The PDK used here is IHP SG13G2 with a modified .lib file: the timing, capacitance and power values were changed, while the .lef, .gds and wire RC files are unchanged. All results below are for the modified .lib, and differ from what the original PDK gives.

===== config.mk =====
export PLATFORM = ihp-sg13g2
export DESIGN_NAME = text_console_writer
export DESIGN_NICKNAME = d
export VERILOG_FILES = /design/src/rtl/text_console_writer.sv
export SDC_FILE = /design/constraint.sdc
export NUM_CORES = 1
export LEC_CHECK = 0
export ABC_AREA = 0
export ABC_CLOCK_PERIOD_IN_PS = 1900
export BUFFER_PORTS_ARGS = -buffer_cell sg13g2_buf_4
export CAP_MARGIN = 25
export CORE_ASPECT_RATIO = 1.75
export CORE_MARGIN = 22
export CORE_UTILIZATION = 30
export DETAILED_ROUTE_END_ITERATION = 8
export HOLD_SLACK_MARGIN = 0.15
export LIB_FILES = /design/modified/sg13g2_stdcell_typ_1p20V_25C.lib
export SLEW_MARGIN = 5
export SYNTH_ARGS = -nofsm -noshare
export SYNTH_HDL_FRONTEND = slang
export SYNTH_SLANG_ARGS = --single-unit

===== constraint.sdc =====
create_clock -name clk -period 1.9 [get_ports clk]
set_clock_uncertainty 0.1 [all_clocks]
set_input_delay 0.38 -clock clk [delete_from_list [all_inputs] [get_ports clk]]
set_output_delay 0.38 -clock clk [all_outputs]
set_load 0.01 [all_outputs]

===== src/rtl/text_console_writer.sv =====
// text_console_writer
//   Writer side of the text-mode VRAM. Takes a byte stream (ASCII plus the
//   control codes BS/LF/FF/CR) over a valid/ready handshake and turns it into
//   registered VRAM writes at a tracked cursor. A row advance blanks the new
//   row; a form feed blanks the whole screen. Both clears run one cell per
//   cycle while char_ready is held low.
//   VRAM address layout matches the scan-out side: {row[4:0], column[6:0]}.
//
//   Optional build macro: TEXT_CONSOLE_CLEAR_ON_RESET_EN
//     defined   -> leaving reset starts a full-screen clear (busy resets to 1)
//     undefined -> leaving reset goes straight to IDLE, VRAM untouched
//
// Ports
//   clk, rst_n     clock (rising edge), asynchronous active-low reset
//   char_data      incoming byte
//   char_valid     char_data valid
//   char_ready     byte accepted on this cycle's rising edge if valid
//   vram_we        one-cycle write strobe (registered)
//   vram_address   {row, col} of the write (registered)
//   vram_data      glyph code of the write (registered)
//   cursor_row/col current cursor position
//   busy           clear in progress, always ~char_ready
module text_console_writer #(
    parameter int          DISPLAY_CHAR_WIDTH  = 80,
    parameter int          DISPLAY_CHAR_HEIGHT = 30,
    parameter logic [7:0]  BLANK_CHAR          = 8'h20
) (
    input  logic        clk,
    input  logic        rst_n,
    input  logic [7:0]  char_data,
    input  logic        char_valid,
    output logic        char_ready,
    output logic        vram_we,
    output logic [11:0] vram_address,
    output logic [7:0]  vram_data,
    output logic [4:0]  cursor_row,
    output logic [6:0]  cursor_col,
    output logic        busy
);

    typedef enum logic [1:0] {IDLE, CLR_ROW, CLR_ALL} state_t;

    localparam logic [6:0] LAST_COL = 7'(DISPLAY_CHAR_WIDTH - 1);
    localparam logic [4:0] LAST_ROW = 5'(DISPLAY_CHAR_HEIGHT - 1);

`ifdef TEXT_CONSOLE_CLEAR_ON_RESET_EN
    localparam state_t RESET_STATE = CLR_ALL;
`else
    localparam state_t RESET_STATE = IDLE;
`endif

    state_t     state, next_state;
    logic [6:0] clr_col;
    logic [4:0] clr_row;

    logic accept;
    logic is_bs, is_lf, is_ff, is_cr, is_print;
    logic at_last_col;
    logic clr_last_col, clr_last_cell;
    logic [4:0] row_adv;

    assign accept   = char_valid & char_ready;
    assign is_bs    = (char_data == 8'h08);
    assign is_lf    = (char_data == 8'h0A);
    assign is_ff    = (char_data == 8'h0C);
    assign is_cr    = (char_data == 8'h0D);
    assign is_print = ~(is_bs | is_lf | is_ff | is_cr);

    assign at_last_col   = (cursor_col == LAST_COL);
    assign row_adv       = (cursor_row == LAST_ROW) ? 5'd0 : cursor_row + 5'd1;
    assign clr_last_col  = (clr_col == LAST_COL);
    assign clr_last_cell = clr_last_col && (clr_row == LAST_ROW);

    // State register
    always_ff @(posedge clk or negedge rst_n) begin
        if (!rst_n) state <= RESET_STATE;
        else        state <= next_state;
    end

    // Next state
    always_comb begin
        next_state = state;
        case (state)
            IDLE: begin
                if (accept) begin
                    if (is_ff)                          next_state = CLR_ALL;
                    else if (is_lf)                     next_state = CLR_ROW;
                    else if (is_print && at_last_col)   next_state = CLR_ROW;
                end
            end
            CLR_ROW: if (clr_last_col)  next_state = IDLE;
            CLR_ALL: if (clr_last_cell) next_state = IDLE;
            default: next_state = IDLE;
        endcase
    end

    // State-decoded outputs
    always_comb begin
        char_ready = (state == IDLE);
        busy       = (state != IDLE);
    end

    // Cursor, clear counters and the registered VRAM write port
    always_ff @(posedge clk or negedge rst_n) begin
        if (!rst_n) begin
            cursor_row   <= 5'd0;
            cursor_col   <= 7'd0;
            clr_col      <= 7'd0;
            clr_row      <= 5'd0;
            vram_we      <= 1'b0;
            vram_address <= 12'd0;
            vram_data    <= 8'd0;
        end else begin
            vram_we <= 1'b0;
            case (state)
                IDLE: begin
                    // Counters always start a clear from column/row 0.
                    clr_col <= 7'd0;
                    clr_row <= 5'd0;
                    if (accept) begin
                        if (is_print) begin
                            vram_we      <= 1'b1;
                            vram_address <= {cursor_row, cursor_col};
                            vram_data    <= char_data;
                            if (at_last_col) begin
                                cursor_col <= 7'd0;
                                cursor_row <= row_adv;
                            end else begin
                                cursor_col <= cursor_col + 7'd1;
                            end
                        end else if (is_cr) begin
                            cursor_col <= 7'd0;
                        end else if (is_lf) begin
                            cursor_col <= 7'd0;
                            cursor_row <= row_adv;
                        end else if (is_bs) begin
                            if (cursor_col != 7'd0) begin
                                cursor_col   <= cursor_col - 7'd1;
                                vram_we      <= 1'b1;
                                vram_address <= {cursor_row, cursor_col - 7'd1};
                                vram_data    <= BLANK_CHAR;
                            end
                        end else begin
                            // Form feed: cursor homes now; the clear follows.
                            cursor_col <= 7'd0;
                            cursor_row <= 5'd0;
                        end
                    end
                end
                CLR_ROW: begin
                    // cursor_row already points at the row being blanked.
                    vram_we      <= 1'b1;
                    vram_address <= {cursor_row, clr_col};
                    vram_data    <= BLANK_CHAR;
                    clr_col      <= clr_last_col ? 7'd0 : clr_col + 7'd1;
                end
                CLR_ALL: begin
                    vram_we      <= 1'b1;
                    vram_address <= {clr_row, clr_col};
                    vram_data    <= BLANK_CHAR;
                    if (clr_last_col) begin
                        clr_col <= 7'd0;
                        clr_row <= (clr_row == LAST_ROW) ? 5'd0 : clr_row + 5'd1;
                    end else begin
                        clr_col <= clr_col + 7'd1;
                    end
                end
                default: ;
            endcase
        end
    end

endmodule


===== ihp-sg13g2_excerpts/config.mk =====
# Some lines of ihp-sg13g2/config.mk
# A value set with ?= is a default, which the design's own settings replace.
export DONT_USE_CELLS += \
sg13g2_lgcp_1 \
sg13g2_sighold \
sg13g2_slgcp_1 \
sg13g2_dfrbp_2
export IO_PLACER_V ?= Metal2
export IO_PLACER_H ?= Metal3
export MIN_ROUTING_LAYER    ?= Metal2
export MAX_ROUTING_LAYER    ?= Metal5

===== ihp-sg13g2_excerpts/tech.lef =====
# Some lines of ihp-sg13g2/lef/sg13g2_tech.lef
LAYER Metal1
  TYPE ROUTING ;
  DIRECTION HORIZONTAL ;
  PITCH 0.42 ;
  WIDTH 0.16 ;
END Metal1
LAYER Metal2
  TYPE ROUTING ;
  DIRECTION VERTICAL ;
  PITCH 0.48 ;
  WIDTH 0.20 ;
END Metal2
LAYER Metal3
  TYPE ROUTING ;
  DIRECTION HORIZONTAL ;
  PITCH 0.42 ;
  WIDTH 0.20 ;
END Metal3
LAYER Metal4
  TYPE ROUTING ;
  DIRECTION VERTICAL ;
  PITCH 0.48 ;
  WIDTH 0.20 ;
END Metal4
LAYER Metal5
  TYPE ROUTING ;
  DIRECTION HORIZONTAL ;
  PITCH 0.42 ;
  WIDTH 0.20 ;
END Metal5
# Some lines of ihp-sg13g2/lef/sg13g2_stdcell.lef
SITE CoreSite
  CLASS CORE ;
  SIZE 0.48 BY 3.78 ;
END CoreSite

===== ihp-sg13g2_excerpts/setRC.tcl =====
# Some lines of ihp-sg13g2/setRC.tcl
# kohm/um and pF/um, for estimates until the routed wires are extracted.
set_layer_rc -layer Metal2 -resistance 2.53519E-03 -capacitance 1.69121E-04
set_layer_rc -layer Metal3 -resistance 1.54329E-03 -capacitance 1.82832E-04
set_layer_rc -layer Metal4 -resistance 6.31424E-04 -capacitance 1.66454E-04
set_layer_rc -layer Metal5 -resistance 6.84051E-04 -capacitance 8.57431E-05
set_wire_rc -signal -resistance 2.07259E-03 -capacitance 1.73072E-04
set_wire_rc -clock -resistance 2.48603E-03 -capacitance 1.44812E-04

===== ihp-sg13g2_excerpts/modified/cells.lib =====
/* modified .lib (not the original values) */
/* Excerpt of the modified library that the flow read. It holds, for a selection of cell families,
   the type with the most instances after synthesis of run 1. It also covers part of the worst setup
   path after layout of run 1. Delay tables are given for some arcs of that path, cut to the rows
   and columns near its slews and loads. Of an arc's conditions, only those that set its delay on
   the path are kept. The other tables are samples, cut to their first index points. Other cells,
   attributes and tables are omitted. */
/* /design/modified/sg13g2_stdcell_typ_1p20V_25C.lib (modified) */
library (sg13g2_stdcell_typ_1p20V_25C) {
  delay_model : table_lookup;
  capacitive_load_unit (1,pf);
  leakage_power_unit : "1pW";
  time_unit : "1ns";
  voltage_unit : "1V";
  input_threshold_pct_fall : 50;
  input_threshold_pct_rise : 50;
  nom_voltage : 1.2;
  output_threshold_pct_fall : 50;
  output_threshold_pct_rise : 50;
  slew_lower_threshold_pct_fall : 20;
  slew_lower_threshold_pct_rise : 20;
  slew_upper_threshold_pct_fall : 80;
  slew_upper_threshold_pct_rise : 80;
  power_lut_template (POWER_7x7ds1) {
    variable_1 : input_transition_time;
    variable_2 : total_output_net_capacitance;
  }
  lu_table_template (TIMING_DELAY_7x7ds1) {
    variable_1 : input_net_transition;
    variable_2 : total_output_net_capacitance;
  }
  power_lut_template (passive_POWER_7x1ds1) {
    variable_1 : input_transition_time;
  }
  cell (sg13g2_a21oi_1) {
    area : 9.072;
    cell_leakage_power : 90.4368;
    pin (Y) {
      direction : "output";
      function : "!((A1*A2)+B1)";
    }
    pin (A1) {
      direction : "input";
      capacitance : 0.00298378;
    }
    pin (A2) {
      direction : "input";
      capacitance : 0.003019;
    }
    pin (B1) {
      direction : "input";
      capacitance : 0.00284951;
    }
  }
  cell (sg13g2_a221oi_1) {
    area : 14.5152;
    pin (Y) {
      direction : "output";
      function : "!((A1*A2)+(B1*B2)+C1)";
      timing () {
        related_pin : "B2";
        timing_sense : negative_unate;
        timing_type : combinational;
        when : "(A1 * !A2 * B1 * !C1)";
        cell_rise (TIMING_DELAY_7x7ds1) {
          index_1 ("0.174, 0.3294");
          index_2 ("0.001, 0.0234");
          values ( \
            "0.14489, 0.335194", \
            "0.174854, 0.38271" \
          );
        }
      }
    }
    pin (A1) {
      direction : "input";
      capacitance : 0.00293688;
    }
    pin (A2) {
      direction : "input";
      capacitance : 0.00297245;
    }
    pin (B1) {
      direction : "input";
      capacitance : 0.00289528;
    }
    pin (B2) {
      direction : "input";
      capacitance : 0.00299038;
    }
    pin (C1) {
      direction : "input";
      capacitance : 0.00282734;
    }
  }
  cell (sg13g2_and2_1) {
    area : 9.072;
    cell_leakage_power : 166.508;
    pin (X) {
      direction : "output";
      function : "(A*B)";
      timing () {
        related_pin : "A";
        timing_sense : positive_unate;
        timing_type : combinational;
        cell_rise (TIMING_DELAY_7x7ds1) {
          index_1 ("0.0186, 0.0966");
          index_2 ("0.001, 0.0234");
          values ( \
            "0.0450823, 0.0918558", \
            "0.0669713, 0.114407" \
          );
        }
      }
    }
    pin (A) {
      direction : "input";
      capacitance : 0.00241543;
    }
    pin (B) {
      direction : "input";
      capacitance : 0.00240931;
    }
  }
  cell (sg13g2_buf_1) {
    area : 7.2576;
    cell_leakage_power : 114.73;
    pin (X) {
      direction : "output";
      function : "A";
      timing () {
        related_pin : "A";
        timing_sense : positive_unate;
        timing_type : combinational;
        cell_fall (TIMING_DELAY_7x7ds1) {
          index_1 ("0.0186, 0.0966");
          index_2 ("0.001, 0.0234, 0.039, 0.0648");
          values ( \
            "0.0337269, 0.0690502, 0.0913754, 0.128108", \
            "0.054708, 0.090967, 0.113334, 0.150096" \
          );
        }
      }
    }
    pin (A) {
      direction : "input";
      capacitance : 0.00271607;
    }
  }
  cell (sg13g2_buf_4) {
    area : 14.5152;
    pin (X) {
      direction : "output";
      function : "A";
      timing () {
        related_pin : "A";
        timing_sense : positive_unate;
        timing_type : combinational;
        cell_fall (TIMING_DELAY_7x7ds1) {
          index_1 ("0.0186, 0.0966");
          index_2 ("0.001, 0.0936, 0.156");
          values ( \
            "0.0399645, 0.0810534, 0.103718", \
            "0.0639009, 0.105635, 0.1284" \
          );
        }
      }
    }
    pin (A) {
      direction : "input";
      capacitance : 0.00444258;
    }
  }
  cell (sg13g2_dfrbpq_1) {
    area : 48.9888;
    cell_leakage_power : 469.675;
    pin (Q) {
      direction : "output";
      function : "IQ";
      timing () {
        related_pin : "CLK";
        timing_sense : non_unate;
        timing_type : rising_edge;
        cell_rise (TIMING_DELAY_7x7ds1) {
          index_1 ("0.0186, 0.0966, 0.174");
          index_2 ("0.001, 0.0234, 0.039");
          values ( \
            "0.106292, 0.150658, 0.180113", \
            "0.13184, 0.176597, 0.206131", \
            "0.149295, 0.19397, 0.223496" \
          );
        }
      }
    }
    pin (CLK) {
      direction : "input";
      capacitance : 0.00296356;
      internal_power () {
        rise_power (passive_POWER_7x1ds1) {
          index_1 ("0.0186, 0.0966, 0.174");
          values ( \
            "0.00784323, 0.00756895, 0.0075877" \
          );
        }
      }
    }
    pin (D) {
      direction : "input";
      capacitance : 0.00151899;
    }
    pin (RESET_B) {
      direction : "input";
      capacitance : 0.00544273;
    }
    ff (IQ,IQN) {
      clear : "RESET_B'";
      clocked_on : "CLK";
      next_state : "D";
    }
  }
  cell (sg13g2_inv_1) {
    area : 5.4432;
    cell_leakage_power : 66.1534;
    pin (Y) {
      direction : "output";
      function : "!(A)";
      timing () {
        related_pin : "A";
        timing_sense : negative_unate;
        timing_type : combinational;
        cell_rise (TIMING_DELAY_7x7ds1) {
          index_1 ("0.0186, 0.0966, 0.174");
          index_2 ("0.001, 0.0234");
          values ( \
            "0.0156292, 0.0645216", \
            "0.0302734, 0.096808", \
            "0.0375891, 0.122383" \
          );
        }
      }
    }
    pin (A) {
      direction : "input";
      capacitance : 0.00272408;
    }
  }
  cell (sg13g2_mux2_1) {
    area : 18.144;
    cell_leakage_power : 283.29;
    pin (X) {
      direction : "output";
      function : "(!S*A0)+(S*A1)";
      timing () {
        related_pin : "A0";
        timing_sense : positive_unate;
        timing_type : combinational;
        cell_rise (TIMING_DELAY_7x7ds1) {
          index_1 ("0.0186, 0.0966");
          index_2 ("0.001, 0.0234");
          values ( \
            "0.0474351, 0.0898365", \
            "0.068758, 0.111359" \
          );
        }
      }
      internal_power () {
        related_pin : "S";
        rise_power (POWER_7x7ds1) {
          index_1 ("0.0186, 0.0966, 0.174");
          index_2 ("0.001, 0.0234");
          values ( \
            "0.00662604, 0.00690388", \
            "0.00655936, 0.00682311", \
            "0.00653659, 0.00674865" \
          );
        }
      }
    }
    pin (A0) {
      direction : "input";
      capacitance : 0.00269713;
    }
    pin (A1) {
      direction : "input";
      capacitance : 0.00279807;
    }
    pin (S) {
      direction : "input";
      capacitance : 0.0048988;
    }
  }
  cell (sg13g2_nand2_1) {
    area : 7.2576;
    cell_leakage_power : 94.2449;
    pin (Y) {
      direction : "output";
      function : "!(A*B)";
    }
    pin (A) {
      direction : "input";
      capacitance : 0.00274163;
    }
    pin (B) {
      direction : "input";
      capacitance : 0.00282921;
    }
  }
  cell (sg13g2_nand3_1) {
    area : 9.072;
    pin (Y) {
      direction : "output";
      function : "!(A*B*C)";
      timing () {
        related_pin : "C";
        timing_sense : negative_unate;
        timing_type : combinational;
        cell_fall (TIMING_DELAY_7x7ds1) {
          index_1 ("0.174, 0.3294");
          index_2 ("0.001, 0.0234");
          values ( \
            "0.0719201, 0.180132", \
            "0.0887393, 0.212709" \
          );
        }
      }
    }
    pin (A) {
      direction : "input";
      capacitance : 0.00273578;
    }
    pin (B) {
      direction : "input";
      capacitance : 0.00285902;
    }
    pin (C) {
      direction : "input";
      capacitance : 0.00283021;
    }
  }
  cell (sg13g2_nand4_1) {
    area : 10.8864;
    pin (Y) {
      direction : "output";
      function : "!(A*B*C*D)";
      timing () {
        related_pin : "C";
        timing_sense : negative_unate;
        timing_type : combinational;
        cell_fall (TIMING_DELAY_7x7ds1) {
          index_1 ("0.0186, 0.0966, 0.174");
          index_2 ("0.0234, 0.039, 0.0648");
          values ( \
            "0.185122, 0.273327, 0.418967", \
            "0.206713, 0.295219, 0.441274", \
            "0.225482, 0.314487, 0.460596" \
          );
        }
      }
    }
    pin (A) {
      direction : "input";
      capacitance : 0.00272748;
    }
    pin (B) {
      direction : "input";
      capacitance : 0.00285982;
    }
    pin (C) {
      direction : "input";
      capacitance : 0.00287762;
    }
    pin (D) {
      direction : "input";
      capacitance : 0.00284937;
    }
  }
  cell (sg13g2_nor2_1) {
    area : 7.2576;
    cell_leakage_power : 111.947;
    pin (Y) {
      direction : "output";
      function : "!(A+B)";
      timing () {
        related_pin : "A";
        timing_sense : negative_unate;
        timing_type : combinational;
        cell_rise (TIMING_DELAY_7x7ds1) {
          index_1 ("0.0186, 0.0966, 0.174");
          index_2 ("0.001, 0.0234, 0.039");
          values ( \
            "0.0247493, 0.102021, 0.154991", \
            "0.0387103, 0.120384, 0.173531", \
            "0.0462961, 0.136406, 0.190231" \
          );
        }
      }
    }
    pin (A) {
      direction : "input";
      capacitance : 0.00331434;
    }
    pin (B) {
      direction : "input";
      capacitance : 0.00318178;
    }
  }
  cell (sg13g2_o21ai_1) {
    area : 9.072;
    cell_leakage_power : 167.165;
    pin (Y) {
      direction : "output";
      function : "!((A1+A2)*B1)";
      timing () {
        related_pin : "A1";
        timing_sense : negative_unate;
        timing_type : combinational;
        cell_rise (TIMING_DELAY_7x7ds1) {
          index_1 ("0.0186, 0.0966, 0.174");
          index_2 ("0.001, 0.0234");
          values ( \
            "0.0534732, 0.178902", \
            "0.0762786, 0.204826", \
            "0.0911072, 0.227012" \
          );
        }
      }
      internal_power () {
        related_pin : "B1";
        rise_power (POWER_7x7ds1) {
          index_1 ("0.0186, 0.0966, 0.174");
          index_2 ("0.001, 0.0234, 0.039");
          values ( \
            "0.00184697, 0.00240706, 0.00239875", \
            "0.00167971, 0.00214965, 0.00219215", \
            "0.00184142, 0.00199189, 0.0021406" \
          );
        }
      }
    }
    pin (A1) {
      direction : "input";
      capacitance : 0.00394471;
    }
    pin (A2) {
      direction : "input";
      capacitance : 0.0039085;
    }
    pin (B1) {
      direction : "input";
      capacitance : 0.00375527;
    }
  }
  cell (sg13g2_or3_1) {
    area : 12.7008;
    cell_leakage_power : 160.938;
    pin (X) {
      direction : "output";
      function : "(A+B+C)";
      timing () {
        related_pin : "A";
        timing_sense : positive_unate;
        timing_type : combinational;
        cell_rise (TIMING_DELAY_7x7ds1) {
          index_1 ("0.0186, 0.0966");
          index_2 ("0.001, 0.0234");
          values ( \
            "0.0568096, 0.116333", \
            "0.092789, 0.15266" \
          );
        }
      }
    }
    pin (A) {
      direction : "input";
      capacitance : 0.00277583;
    }
    pin (B) {
      direction : "input";
      capacitance : 0.00270456;
    }
    pin (C) {
      direction : "input";
      capacitance : 0.0025713;
    }
  }
  cell (sg13g2_xnor2_1) {
    area : 14.5152;
    cell_leakage_power : 159.709;
    pin (Y) {
      direction : "output";
      function : "!(A^B)";
      timing () {
        related_pin : "A";
        timing_sense : non_unate;
        timing_type : combinational;
        cell_rise (TIMING_DELAY_7x7ds1) {
          index_1 ("0.0186, 0.0966, 0.174");
          index_2 ("0.001, 0.0234");
          values ( \
            "0.0533082, 0.182687", \
            "0.080299, 0.214211", \
            "0.0970663, 0.24144" \
          );
        }
      }
    }
    pin (A) {
      direction : "input";
      capacitance : 0.00567801;
    }
    pin (B) {
      direction : "input";
      capacitance : 0.00513919;
    }
  }
}

# results with the modified .lib
# Cells and area after synthesis of run 1, for the excerpt's cell types
[synth_cell_usage] lib_cell="dfrbpq_1" n=47 total_area_um2=2302.5
[synth_cell_usage] lib_cell="o21ai_1" n=32 total_area_um2=290.3
[synth_cell_usage] lib_cell="nand2_1" n=27 total_area_um2=196.0
[synth_cell_usage] lib_cell="mux2_1" n=26 total_area_um2=471.7
[synth_cell_usage] lib_cell="a21oi_1" n=25 total_area_um2=226.8
[synth_cell_usage] lib_cell="nor2_1" n=23 total_area_um2=166.9
[synth_cell_usage] lib_cell="nand3_1" n=15 total_area_um2=136.1
[synth_cell_usage] lib_cell="inv_1" n=15 total_area_um2=81.6
[synth_cell_usage] lib_cell="and2_1" n=13 total_area_um2=117.9
[synth_cell_usage] lib_cell="buf_1" n=9 total_area_um2=65.3
[synth_cell_usage] lib_cell="nand4_1" n=8 total_area_um2=87.1
[synth_cell_usage] lib_cell="a221oi_1" n=6 total_area_um2=87.1
[synth_cell_usage] lib_cell="or3_1" n=6 total_area_um2=76.2
[synth_cell_usage] lib_cell="xnor2_1" n=5 total_area_um2=72.6
[synth_cell_usage] lib_cell="buf_4" n=3 total_area_um2=43.5
[synth_cell_usage] lib_cell="types not in the excerpt (19)" n=94 total_area_um2=1052.0
[synth_cell_usage] lib_cell="total" n=354 total_area_um2=5473.7

# Worst setup path after layout of run 1, arc by arc
# With extracted wires. A load is pins plus wire; the timer also models wire resistance, so a delay can differ from the table's value at that load.
[layout_launch] kind="input to register" port_arrival_ns=0.3800
[layout_path_arcs] lib_cell="buf_4" pins="A -> X" edge_in_out="fall -> fall" input_wire_delay_ns=0.0002 input_transition_ns=0.0004 fanout=3 load_pF=0.0155 arc_delay_ns=0.0407 out_arrival_ns=0.4209
[layout_path_arcs] lib_cell="buf_1" pins="A -> X" edge_in_out="fall -> fall" input_wire_delay_ns=0.0002 input_transition_ns=0.0164 fanout=8 load_pF=0.0352 arc_delay_ns=0.0850 out_arrival_ns=0.5061
[layout_path_arcs] lib_cell="nand2_1" pins="B -> Y" edge_in_out="fall -> rise" input_wire_delay_ns=0.0004 input_transition_ns=0.0731 fanout=2 load_pF=0.0080 arc_delay_ns=0.0492 out_arrival_ns=0.5556
[layout_path_arcs] lib_cell="nand4_1" pins="C -> Y" edge_in_out="rise -> fall" input_wire_delay_ns=0.0000 input_transition_ns=0.0385 fanout=6 load_pF=0.0282 arc_delay_ns=0.2174 out_arrival_ns=0.7731
[layout_path_arcs] lib_cell="a221oi_1" pins="B2 -> Y" edge_in_out="fall -> rise" input_wire_delay_ns=0.0001 input_transition_ns=0.2372 fanout=4 load_pF=0.0232 arc_delay_ns=0.3525 out_arrival_ns=1.1258
[layout_path_arcs] lib_cell="nand3_1" pins="C -> Y" edge_in_out="rise -> fall" input_wire_delay_ns=0.0006 input_transition_ns=0.3230 fanout=1 load_pF=0.0039 arc_delay_ns=0.1039 out_arrival_ns=1.2303
[layout_path_arcs] lib_cell="a22oi_1" pins="A2 -> Y" edge_in_out="fall -> rise" input_wire_delay_ns=0.0000 input_transition_ns=0.0597 fanout=1 load_pF=0.0040 arc_delay_ns=0.0876 out_arrival_ns=1.3179
[layout_path_end] arrival_time_ns=1.3179 required_ns=1.8232 path_slack_ns=0.5052

# results with the modified .lib
==> results.py, run 1 <==
metrics = {
    "status": {
        "status": "complete, no violations",
    },
    "sta": {
        "fin_ws_ns": 0.505,
        "setup_viol": 0,
        "worst_pin_slew_ns": 0.323,
        "finalSetupTns_ns": 0,
        "rsz0062_at_grt": "false",
        "drv_slew": 0,
        "fin_crit_sh": 0.734,
        "drv_fanout": 0,
        "hold_viol": 0,
        "max_slew_margin": 0.871,
        "fmax_mhz": 717,
        "fin_crit_ns": 1.39,
    },
    "cts": {
        "cts_sinks": 47,
        "cts_tree": "done",
        "clk_latency_ns": 0.11,
        "clk_path_buf_depth": 2,
        "cts_resized": 0,
        "htree_levels": 3,
        "path_clk_slew_ns": 0.02,
        "clockRootBuffer": "buf_8",
        "cts_buffers": 9,
    },
    "synthesis": {
        "syn_area_um2": 5470,
        "syn-num-nets": 365,
        "synth.distinct_cells": 34,
        "synth_seq_cells": 47,
        "syn_inst": 354,
        "synth_top_area_cell": "dfrbpq_1",
        "synth.area.top_cells": "dfrbpq_1, mux2_1, o21ai_1, a21oi_1, nand2_1",
        "yosysWarnings": 1,
        "synth_area_per_cell_um2": 15.5,
        "synth_ff_type": "dfrbpq_1",
        "synth-seq-area-share": 0.421,
        "synth_top_area_frac": 0.421,
    },
    "worst_setup_path": {
        "required_ns": 1.82,
        "critical_path_class": "in -> reg",
        "cp-end-kind": "flip-flop",
        "rrSetupSlack_ns": 0.67,
        "worstRegToRegCells": 7,
        "regToRegStartpoint": "state[1]",
        "rr_endpoint": "clr_row[3]",
        "worstPathMaxFanout": 8,
        "cp-start-kind": "input port",
        "worstPathArrival_ns": 1.32,
    },
    "grt": {
        "grt_pass1_wl_mm": 20.3,
        "grt-ovfl-total": 0,
        "antenna_found_initial": 0,
        "grt_pass1_vias": 2962,
        "grt_max_degree": 9,
        "grtUsageTotal": 0.0563,
    },
    "cells_and_area": {
        "nFillCells": 1154,
        "nets": 469,
        "post-route-util": 0.386,
        "syn_to_final_growth_pct": 27.4,
        "mostFrequentLayoutCells": "dfrbpq_1, buf_4, dlygate4sd3_1",
        "drive_above_1_share": 0.136,
        "multiInputGateArea_um2": 2900,
        "diodes": 0,
        "final_common_cell": "dfrbpq_1",
        "seq_area_um2": 2300,
    },
    "drt": {
        "drc": 0,
        "ant_nets": 0,
        "metal4_length_um": 965,
        "dr.pass1.iters": 4,
        "vias": 3134,
        "finalWirelength_mm": 13.0,
        "vias_per_cell": 6.86,
        "metal3_length_mm": 4.55,
        "first_iter_violations": 201,
        "wl_metal2_mm": 7.48,
        "avgRoutedWirePerCell_um": 28.4,
    },
    "die": {
        "chipHeight_um": 223,
        "die_x_um": 146,
        "rows": 47,
        "initial_core_util": 0.303,
        "die_area_um2": 32500,
        "core_um2": 18100,
        "ios": 46,
        "nWellTaps": 0,
    },
    "power": {
        "cellLeakagePower_nw": 899,
        "peakVddDrop_uv": 6840,
        "power_density_nw_per_um2": 506,
    },
    "worst_hold_path": {
        "hold_path_depth": 2,
        "hold_end": "clr_col[1]",
        "hp-class": "reg -> reg",
        "min_from": "clr_col[0]",
    },
    "place": {
        "post-place-ws_ns": 0.402,
        "portBuffers": 45,
        "gp_congestion": 0.502,
        "post-dp-hpwl_mm": 10.1,
    },
    "flow_run": {
        "cap_violations": 0,
    },
}
## repair_timing
action | 4_1_cts | 5_1_grt
hold buffers | 36 | 0
setup buffers | 0 | 0
endpoints found under the hold margin | 32 | 0
## cell usage after synthesis (all sizes together), types with 10 or more instances
master and number:
buf 18, a21oi 26, a22oi 10, nand3 15
and2 13, nand2b 14, nor2b 10, mux2 26
nand2 28, dfrbpq 47, o21ai 32, nor2 23
inv 16, nor4 13, nor3 12
## registers in the layout (all words and copies together), names as in the netlist
name	flops
vram_data	8
clr_row	5
state	2
cursor_row	5
vram_we	1
clr_col	7
cursor_col	7
vram_address	12
## power by group
part | switching [mW] | internal [mW] | total (mW)
Combinational | 0.733 | 0.784 | 1.52
Sequential | 0.173 | 1.23 | 1.40
Clock | 0.270 | 0.346 | 0.616
Total | 1.17 | 2.36 | 3.53
## cells by family after synthesis
kind of cell / share of synthesized area
simple gates: 0.286
xor+xnor: 0.0159
compound gates: 0.142
buf+inv: 0.0494
mux: 0.0862
flops: 0.421
## per-stage QoR
step	instance area [µm²]	hold slack, ns	total power [mW]	std cells
CTS	6980	0.164	3.56	457
detailed placement	6170	0.102	2.72	411
floorplan	5470	0.0958	2.10	354
global placement	6170	0.102	2.70	411
finish	6980	0.165	3.53	457
global route	6980	0.180	3.76	457
## layout make-up
cell class,count,area share
Inverter,16,0.0133
Multi-Input combinational cell,273,0.416
Clock buffer,10,0.0317
Timing Repair Buffer,111,0.209
Sequential cell,47,0.330
## per-layer routing
metal | share of wire | global-route usage
Metal5 | 0 | 0
Metal4 | 0.074 | 0.00408
Metal3 | 0.35 | 0.0679
Metal2 | 0.58 | 0.168
## worst max-delay path: stages
cell and delay [ns]:
buf_4 0.04, buf_1 0.08, nand2_1 0.05, nand4_1 0.22, a221oi_1 0.35, nand3_1 0.10
a22oi_1 0.09
## how the worst max path moves through the flow
| stage | slack, ns | endpoint | cells after the start | from |
|---|---|---|---|---|
| floorplan | 0.73 | cursor_col[2] | 6 | char_data[2] |
| global placement | 0.45 | cursor_row[2] | 7 | char_data[1] |
| detailed placement | 0.40 | cursor_row[2] | 7 | char_data[1] |
| CTS | 0.52 | cursor_row[2] | 7 | char_data[1] |
| global route | 0.40 | cursor_row[2] | 7 | char_data[1] |
| finish | 0.51 | cursor_row[2] | 7 | char_data[1] |
(Power assumes the default switching activity.)
==> inputs of run 2 (changes only) <==
--- a/config.mk
+++ b/config.mk
@@ -6,7 +6,7 @@
 export NUM_CORES = 1
 export LEC_CHECK = 0
 export ABC_AREA = 0
-export ABC_CLOCK_PERIOD_IN_PS = 1900
+export ABC_CLOCK_PERIOD_IN_PS = 1200
 export BUFFER_PORTS_ARGS = -buffer_cell sg13g2_buf_4
 export CAP_MARGIN = 25
 export CORE_ASPECT_RATIO = 1.75
==> constraint.sdc (replaced) <==
create_clock -name clk -period 1.2 [get_ports clk]
set_clock_uncertainty 0.1 [all_clocks]
set_input_delay 0.24 -clock clk [delete_from_list [all_inputs] [get_ports clk]]
set_output_delay 0.24 -clock clk [all_outputs]
set_load 0.01 [all_outputs]
# results with the modified .lib
==> run 2 against run 1 <==
  * Sequential power increased by 56%
  * Clock power increased by 58%
  * Final area increased by 1.5%
  * Hold slack got worse by 0.013 ns
  * Setup slack got worse by 0.36 ns
  * Largest cell class unchanged
  * Critical endpoint is now vram_address[5]
  * Combinational power increased by 64%
  * Power increased by 60%
==> results.py, run 2 (synthesized netlist as in run 1, its figures left out) <==
metrics = {
    "cts": {
        "clk_path_buf_depth": 2,
        "clk_latency_ns": 0.11,
        "cts_buffers": 9,
        "htree_levels": 3,
        "path_clk_slew_ns": 0.02,
        "ctsHoldBuffers": 34,
        "cts_resized": 0,
        "cts_tree": "done",
        "postCtsSetupBuffers": 0,
        "clockRootBuffer": "buf_8",
        "cts_sinks": 47,
    },
    "sta": {
        "drv_slew": 0,
        "hold_viol": 0,
        "rsz0062_at_grt": "false",
        "finalSetupTns_ns": 0,
        "max_slew_margin": 0.890,
        "fin_ws_ns": 0.142,
        "setup_viol": 0,
        "worst_pin_slew_ns": 0.276,
        "fin_crit_sh": 0.881,
        "fin_crit_ns": 1.06,
        "drv_fanout": 0,
        "fmax_mhz": 945,
    },
    "cells_and_area": {
        "regMostFlops": "vram_address",
        "largest_reg_flops": 12,
        "drive_above_1_share": 0.145,
        "mostFrequentLayoutCells": "dfrbpq_1, buf_4, buf_1",
        "final_common_cell": "dfrbpq_1",
        "diodes": 0,
        "reg_top3": "vram_address: 12 flops, vram_data: 8 flops",
        "post-route-util": 0.392,
        "syn_to_final_growth_pct": 29.4,
        "nets": 482,
        "nFillCells": 1171,
    },
    "grt": {
        "grt-ovfl-total": 0,
        "grt_max_degree": 9,
        "grtUsageTotal": 0.0561,
        "antenna_found_initial": 0,
        "grt_pass1_vias": 2961,
        "grt_pass1_wl_mm": 20.2,
    },
    "flow_run": {
        "cap_violations": 0,
    },
    "die": {
        "ios": 46,
        "chipHeight_um": 223,
        "die_area_um2": 32500,
        "rows": 47,
        "nWellTaps": 0,
        "initial_core_util": 0.303,
        "core_um2": 18100,
        "die_x_um": 146,
    },
    "worst_setup_path": {
        "regToRegStartpoint": "state[0]",
        "required_ns": 1.13,
        "worstPathArrival_ns": 0.99,
        "critical_path_class": "reg -> reg",
        "slowest_stage": "xor2_1",
        "crit_start": "state[0]",
        "cp-end-kind": "flip-flop",
        "crit_buf_inv": 1,
        "cp-start-kind": "flip-flop",
        "path_cells": "buf_1 -> xor2_1 -> or4_1 -> nand3_1 -> mux2_1",
        "worstPathMaxFanout": 8,
        "cpPeakStageDelay_ns": 0.29,
        "cpLargestDelayFamily": "XOR/XNOR gates",
    },
    "drt": {
        "vias_per_cell": 6.49,
        "drc": 0,
        "ant_nets": 0,
        "first_iter_violations": 248,
        "finalWirelength_mm": 13.0,
        "vias": 3052,
        "dr.pass1.iters": 4,
        "avgRoutedWirePerCell_um": 27.6,
    },
    "status": {
        "status": "complete, no violations",
    },
    "place": {
        "post-dp-hpwl_mm": 10.1,
        "post-place-ws_ns": 0.0548,
        "portBuffers": 45,
        "gp_congestion": 0.502,
    },
    "worst_hold_path": {
        "hp-class": "reg -> reg",
        "min_from": "clr_col[2]",
    },
    "power": {
        "peakVddDrop_uv": 10000,
        "cellLeakagePower_nw": 887,
        "power_density_nw_per_um2": 796,
    },
}
-- run 2: cell types whose count changed in the layout (fill, tap and decap cells not counted), sizes merged --
cell / delta
buf: +15
dlygate4sd3: -2
-- run 2: per-stage QoR --
stage,hold slack (ns),total power [mW],instance area (µm²),std cells
floorplan,0.0958,3.33,5470,354
global placement,0.101,4.35,6310,426
detailed placement,0.103,4.39,6310,426
CTS,0.151,5.69,7080,470
global route,0.166,6.02,7080,470
finish,0.152,5.64,7080,470
-- run 2: worst register-to-register path: cells and delay by family, from the launching register on --
family                 cells  stage delay (ns)
XOR/XNOR                   1             0.29
flip-flops                 1             0.17
AND/OR/NAND/NOR            2             0.22
buffers and inverters      1             0.12
multiplexers               1             0.08
-- run 2: report_power, final --
group / switching [mW] / internal (mW) / total, mW
Clock: 0.424 / 0.547 / 0.972
Combinational: 1.21 / 1.27 / 2.49
Sequential: 0.238 / 1.94 / 2.18
Total: 1.87 / 3.76 / 5.64
-- run 2: layer usage --
| layer | GRT usage | wire length [µm] | vias to the layer above |
|---|---|---|---|
| Metal5 | 0 | 0 | - |
| Metal2 | 0.171 | 7840 | 1404 |
| Metal3 | 0.0673 | 4520 | 99 |
| Metal4 | 0.000728 | 629 | 0 |
| Metal1 | - | - | 1549 |
-- run 2: worst paths after layout --
kind / slack (ns) / depth (start not counted) / to
setup / recovery: 0.14 / 5 / vram_address[5]
hold / removal: 0.15 / 2 / clr_col[3]
setup reg to reg: 0.14 / 5 / vram_address[5]
hold reg to reg: 0.15 / 2 / clr_col[3]
max in group asynchronous: 0.32 / 4 / cursor_col[4]
min in group asynchronous: 0.40 / 2 / vram_data[6]
-- run 2: cell type report --
class	count	area, µm²	share of cell area
Multi-Input combinational cell	273	2900	0.410
Inverter	16	92.5	0.0131
Timing Repair Buffer	124	1570	0.221
Clock buffer	10	221	0.0313
Sequential cell	47	2300	0.325
==> inputs of run 3 (changes only) <==
--- a/config.mk
+++ b/config.mk
@@ -6,7 +6,7 @@
 export NUM_CORES = 1
 export LEC_CHECK = 0
 export ABC_AREA = 0
-export ABC_CLOCK_PERIOD_IN_PS = 1200
+export ABC_CLOCK_PERIOD_IN_PS = 1120
 export BUFFER_PORTS_ARGS = -buffer_cell sg13g2_buf_4
 export CAP_MARGIN = 25
 export CORE_ASPECT_RATIO = 1.75
==> constraint.sdc (replaced) <==
create_clock -name clk -period 1.12 [get_ports clk]
set_clock_uncertainty 0.1 [all_clocks]
set_input_delay 0.224 -clock clk [delete_from_list [all_inputs] [get_ports clk]]
set_output_delay 0.224 -clock clk [all_outputs]
set_load 0.01 [all_outputs]
# results with the modified .lib
==> run 3 against run 2 <==
  * Flip-flop and latch count stayed put
  * Setup slack worse by 0.071 ns
  * Largest power group unchanged
  * Die area stayed put
  * Clock power is 8% higher
  * Largest cell class unchanged
  * Sequential power is 6% higher
  * Critical endpoint is now vram_address[8]
  * Critical path depth is 3 higher
  * First-iteration DRC count is 13% lower
  * Non-clock buffer count is 11 higher
==> results.py, run 3 (synthesized netlist as in run 1, its figures left out) <==
metrics = {
    "die": {
        "ios": 46,
        "chipHeight_um": 223,
        "initial_core_util": 0.303,
        "die_x_um": 146,
        "die_area_um2": 32500,
        "core_um2": 18100,
        "rows": 47,
        "nWellTaps": 0,
    },
    "grt": {
        "grt-ovfl-total": 0,
        "grtUsageTotal": 0.0575,
        "grt_pass1_wl_mm": 20.6,
        "antenna_found_initial": 0,
        "grt_max_degree": 9,
        "grt_pass1_vias": 3089,
    },
    "cts": {
        "htree_levels": 3,
        "clockRootBuffer": "buf_8",
        "cts_resized": 0,
        "cts_sinks": 47,
        "cts_buffers": 9,
        "cts_tree": "done",
        "clk_latency_ns": 0.11,
        "path_clk_slew_ns": 0.02,
        "clk_path_buf_depth": 2,
    },
    "sta": {
        "max_slew_margin": 0.923,
        "rsz0062_at_grt": "false",
        "hold_viol": 0,
        "finalSetupTns_ns": 0,
        "worst_pin_slew_ns": 0.194,
        "fmax_mhz": 953,
        "drv_fanout": 0,
        "drv_slew": 0,
        "fin_ws_ns": 0.0710,
        "setup_viol": 0,
        "fin_crit_ns": 1.05,
        "fin_crit_sh": 0.937,
    },
    "cells_and_area": {
        "nFillCells": 1148,
        "nets": 493,
        "syn_to_final_growth_pct": 30.9,
        "mostFrequentLayoutCells": "buf_1, dfrbpq_1, buf_4",
        "largest_reg_flops": 12,
        "regMostFlops": "vram_address",
        "diodes": 0,
        "reg_top3": "vram_address: 12 flops, vram_data: 8 flops",
        "final_common_cell": "buf_1",
        "drive_above_1_share": 0.146,
    },
    "flow_run": {
        "cap_violations": 0,
    },
    "power": {
        "peakVddDrop_uv": 7140,
        "power_density_nw_per_um2": 851,
        "cellLeakagePower_nw": 883,
    },
    "drt": {
        "first_iter_violations": 216,
        "metal4_length_um": 887,
        "vias_per_cell": 6.58,
        "drc": 0,
        "avgRoutedWirePerCell_um": 27.3,
        "dr.pass1.iters": 4,
        "finalWirelength_mm": 13.1,
        "ant_nets": 0,
        "vias": 3167,
        "wl_metal2_mm": 7.64,
        "metal3_length_mm": 4.59,
    },
    "worst_hold_path": {
        "hp-class": "reg -> reg",
    },
    "status": {
        "status": "complete, no violations",
    },
    "place": {
        "post-dp-hpwl_mm": 10.2,
        "post-place-ws_ns": 0.0182,
        "gp_congestion": 0.498,
        "portBuffers": 45,
    },
    "worst_setup_path": {
        "worstPathMaxFanout": 8,
        "worstPathArrival_ns": 0.98,
        "cp-end-kind": "flip-flop",
        "cp-start-kind": "flip-flop",
        "required_ns": 1.06,
        "critical_path_class": "reg -> reg",
    },
}
run 3: cell types whose count changed in the layout (fill, tap and decap cells not counted), sizes merged:
cell,delta
buf,+11
run 3: cell type report:
type | instances | area (µm²) | area share
Sequential cell | 47 | 2300 | 0.321
Inverter | 16 | 92.5 | 0.0129
Clock buffer | 10 | 221 | 0.0309
Multi-Input combinational cell | 273 | 2900 | 0.405
Timing Repair Buffer | 135 | 1650 | 0.230
run 3: layer usage:
| layer | share of wire | up-vias | GRT usage |
|---|---|---|---|
| Metal5 | 0 | - | 0 |
| Metal4 | 0.068 | 0 | 0.00364 |
| Metal3 | 0.35 | 112 | 0.0700 |
| Metal2 | 0.58 | 1486 | 0.171 |
| Metal1 | - | 1569 | - |
run 3: stage by stage:
stage | hold slack [ns] | std cells | utilization | power, mW | instance area [µm²]
global route | 0.168 | 481 | 0.396 | 6.51 | 7170
finish | 0.162 | 481 | 0.396 | 6.10 | 7170
CTS | 0.159 | 481 | 0.396 | 6.16 | 7170
floorplan | 0.0958 | 354 | - | 3.56 | 5470
global placement | 0.101 | 437 | 0.353 | 4.68 | 6390
detailed placement | 0.101 | 437 | 0.353 | 4.71 | 6390
run 3: power by group:
part	total, mW	switching (mW)	internal (mW)
clock	1.05	0.466	0.586
combinational	2.73	1.34	1.40
sequential	2.31	0.233	2.08
run 3: final timing paths:
path	start	endpoint	slack, ns	cells after the start
worst max-delay path	cursor_col[3]	vram_address[8]	0.07	8
worst min register to register	clr_row[1]	clr_row[1]	0.16	3
min in group asynchronous	rst_n	cursor_row[0]	0.39	2
worst min-delay path	clr_row[1]	clr_row[1]	0.16	3
max in group asynchronous	rst_n	vram_address[3]	0.25	4
worst max register to register	cursor_col[3]	vram_address[8]	0.07	8
run 3: worst max-delay path: stages, from the launching register on:
cell      delay [ns]
dfrbpq_1        0.12
buf_1           0.10
nor4_1          0.16
nand2_1         0.13
nand2_1         0.05
a21oi_1         0.08
buf_2           0.10
buf_8           0.06
mux2_1          0.08
run 3: what timing repair did:
item                                    4_1_cts  5_1_grt
hold buffers                                 34        0
endpoints found under the setup margin        0        0
setup buffers                                 0        0
hold endpoints to repair                     33        0
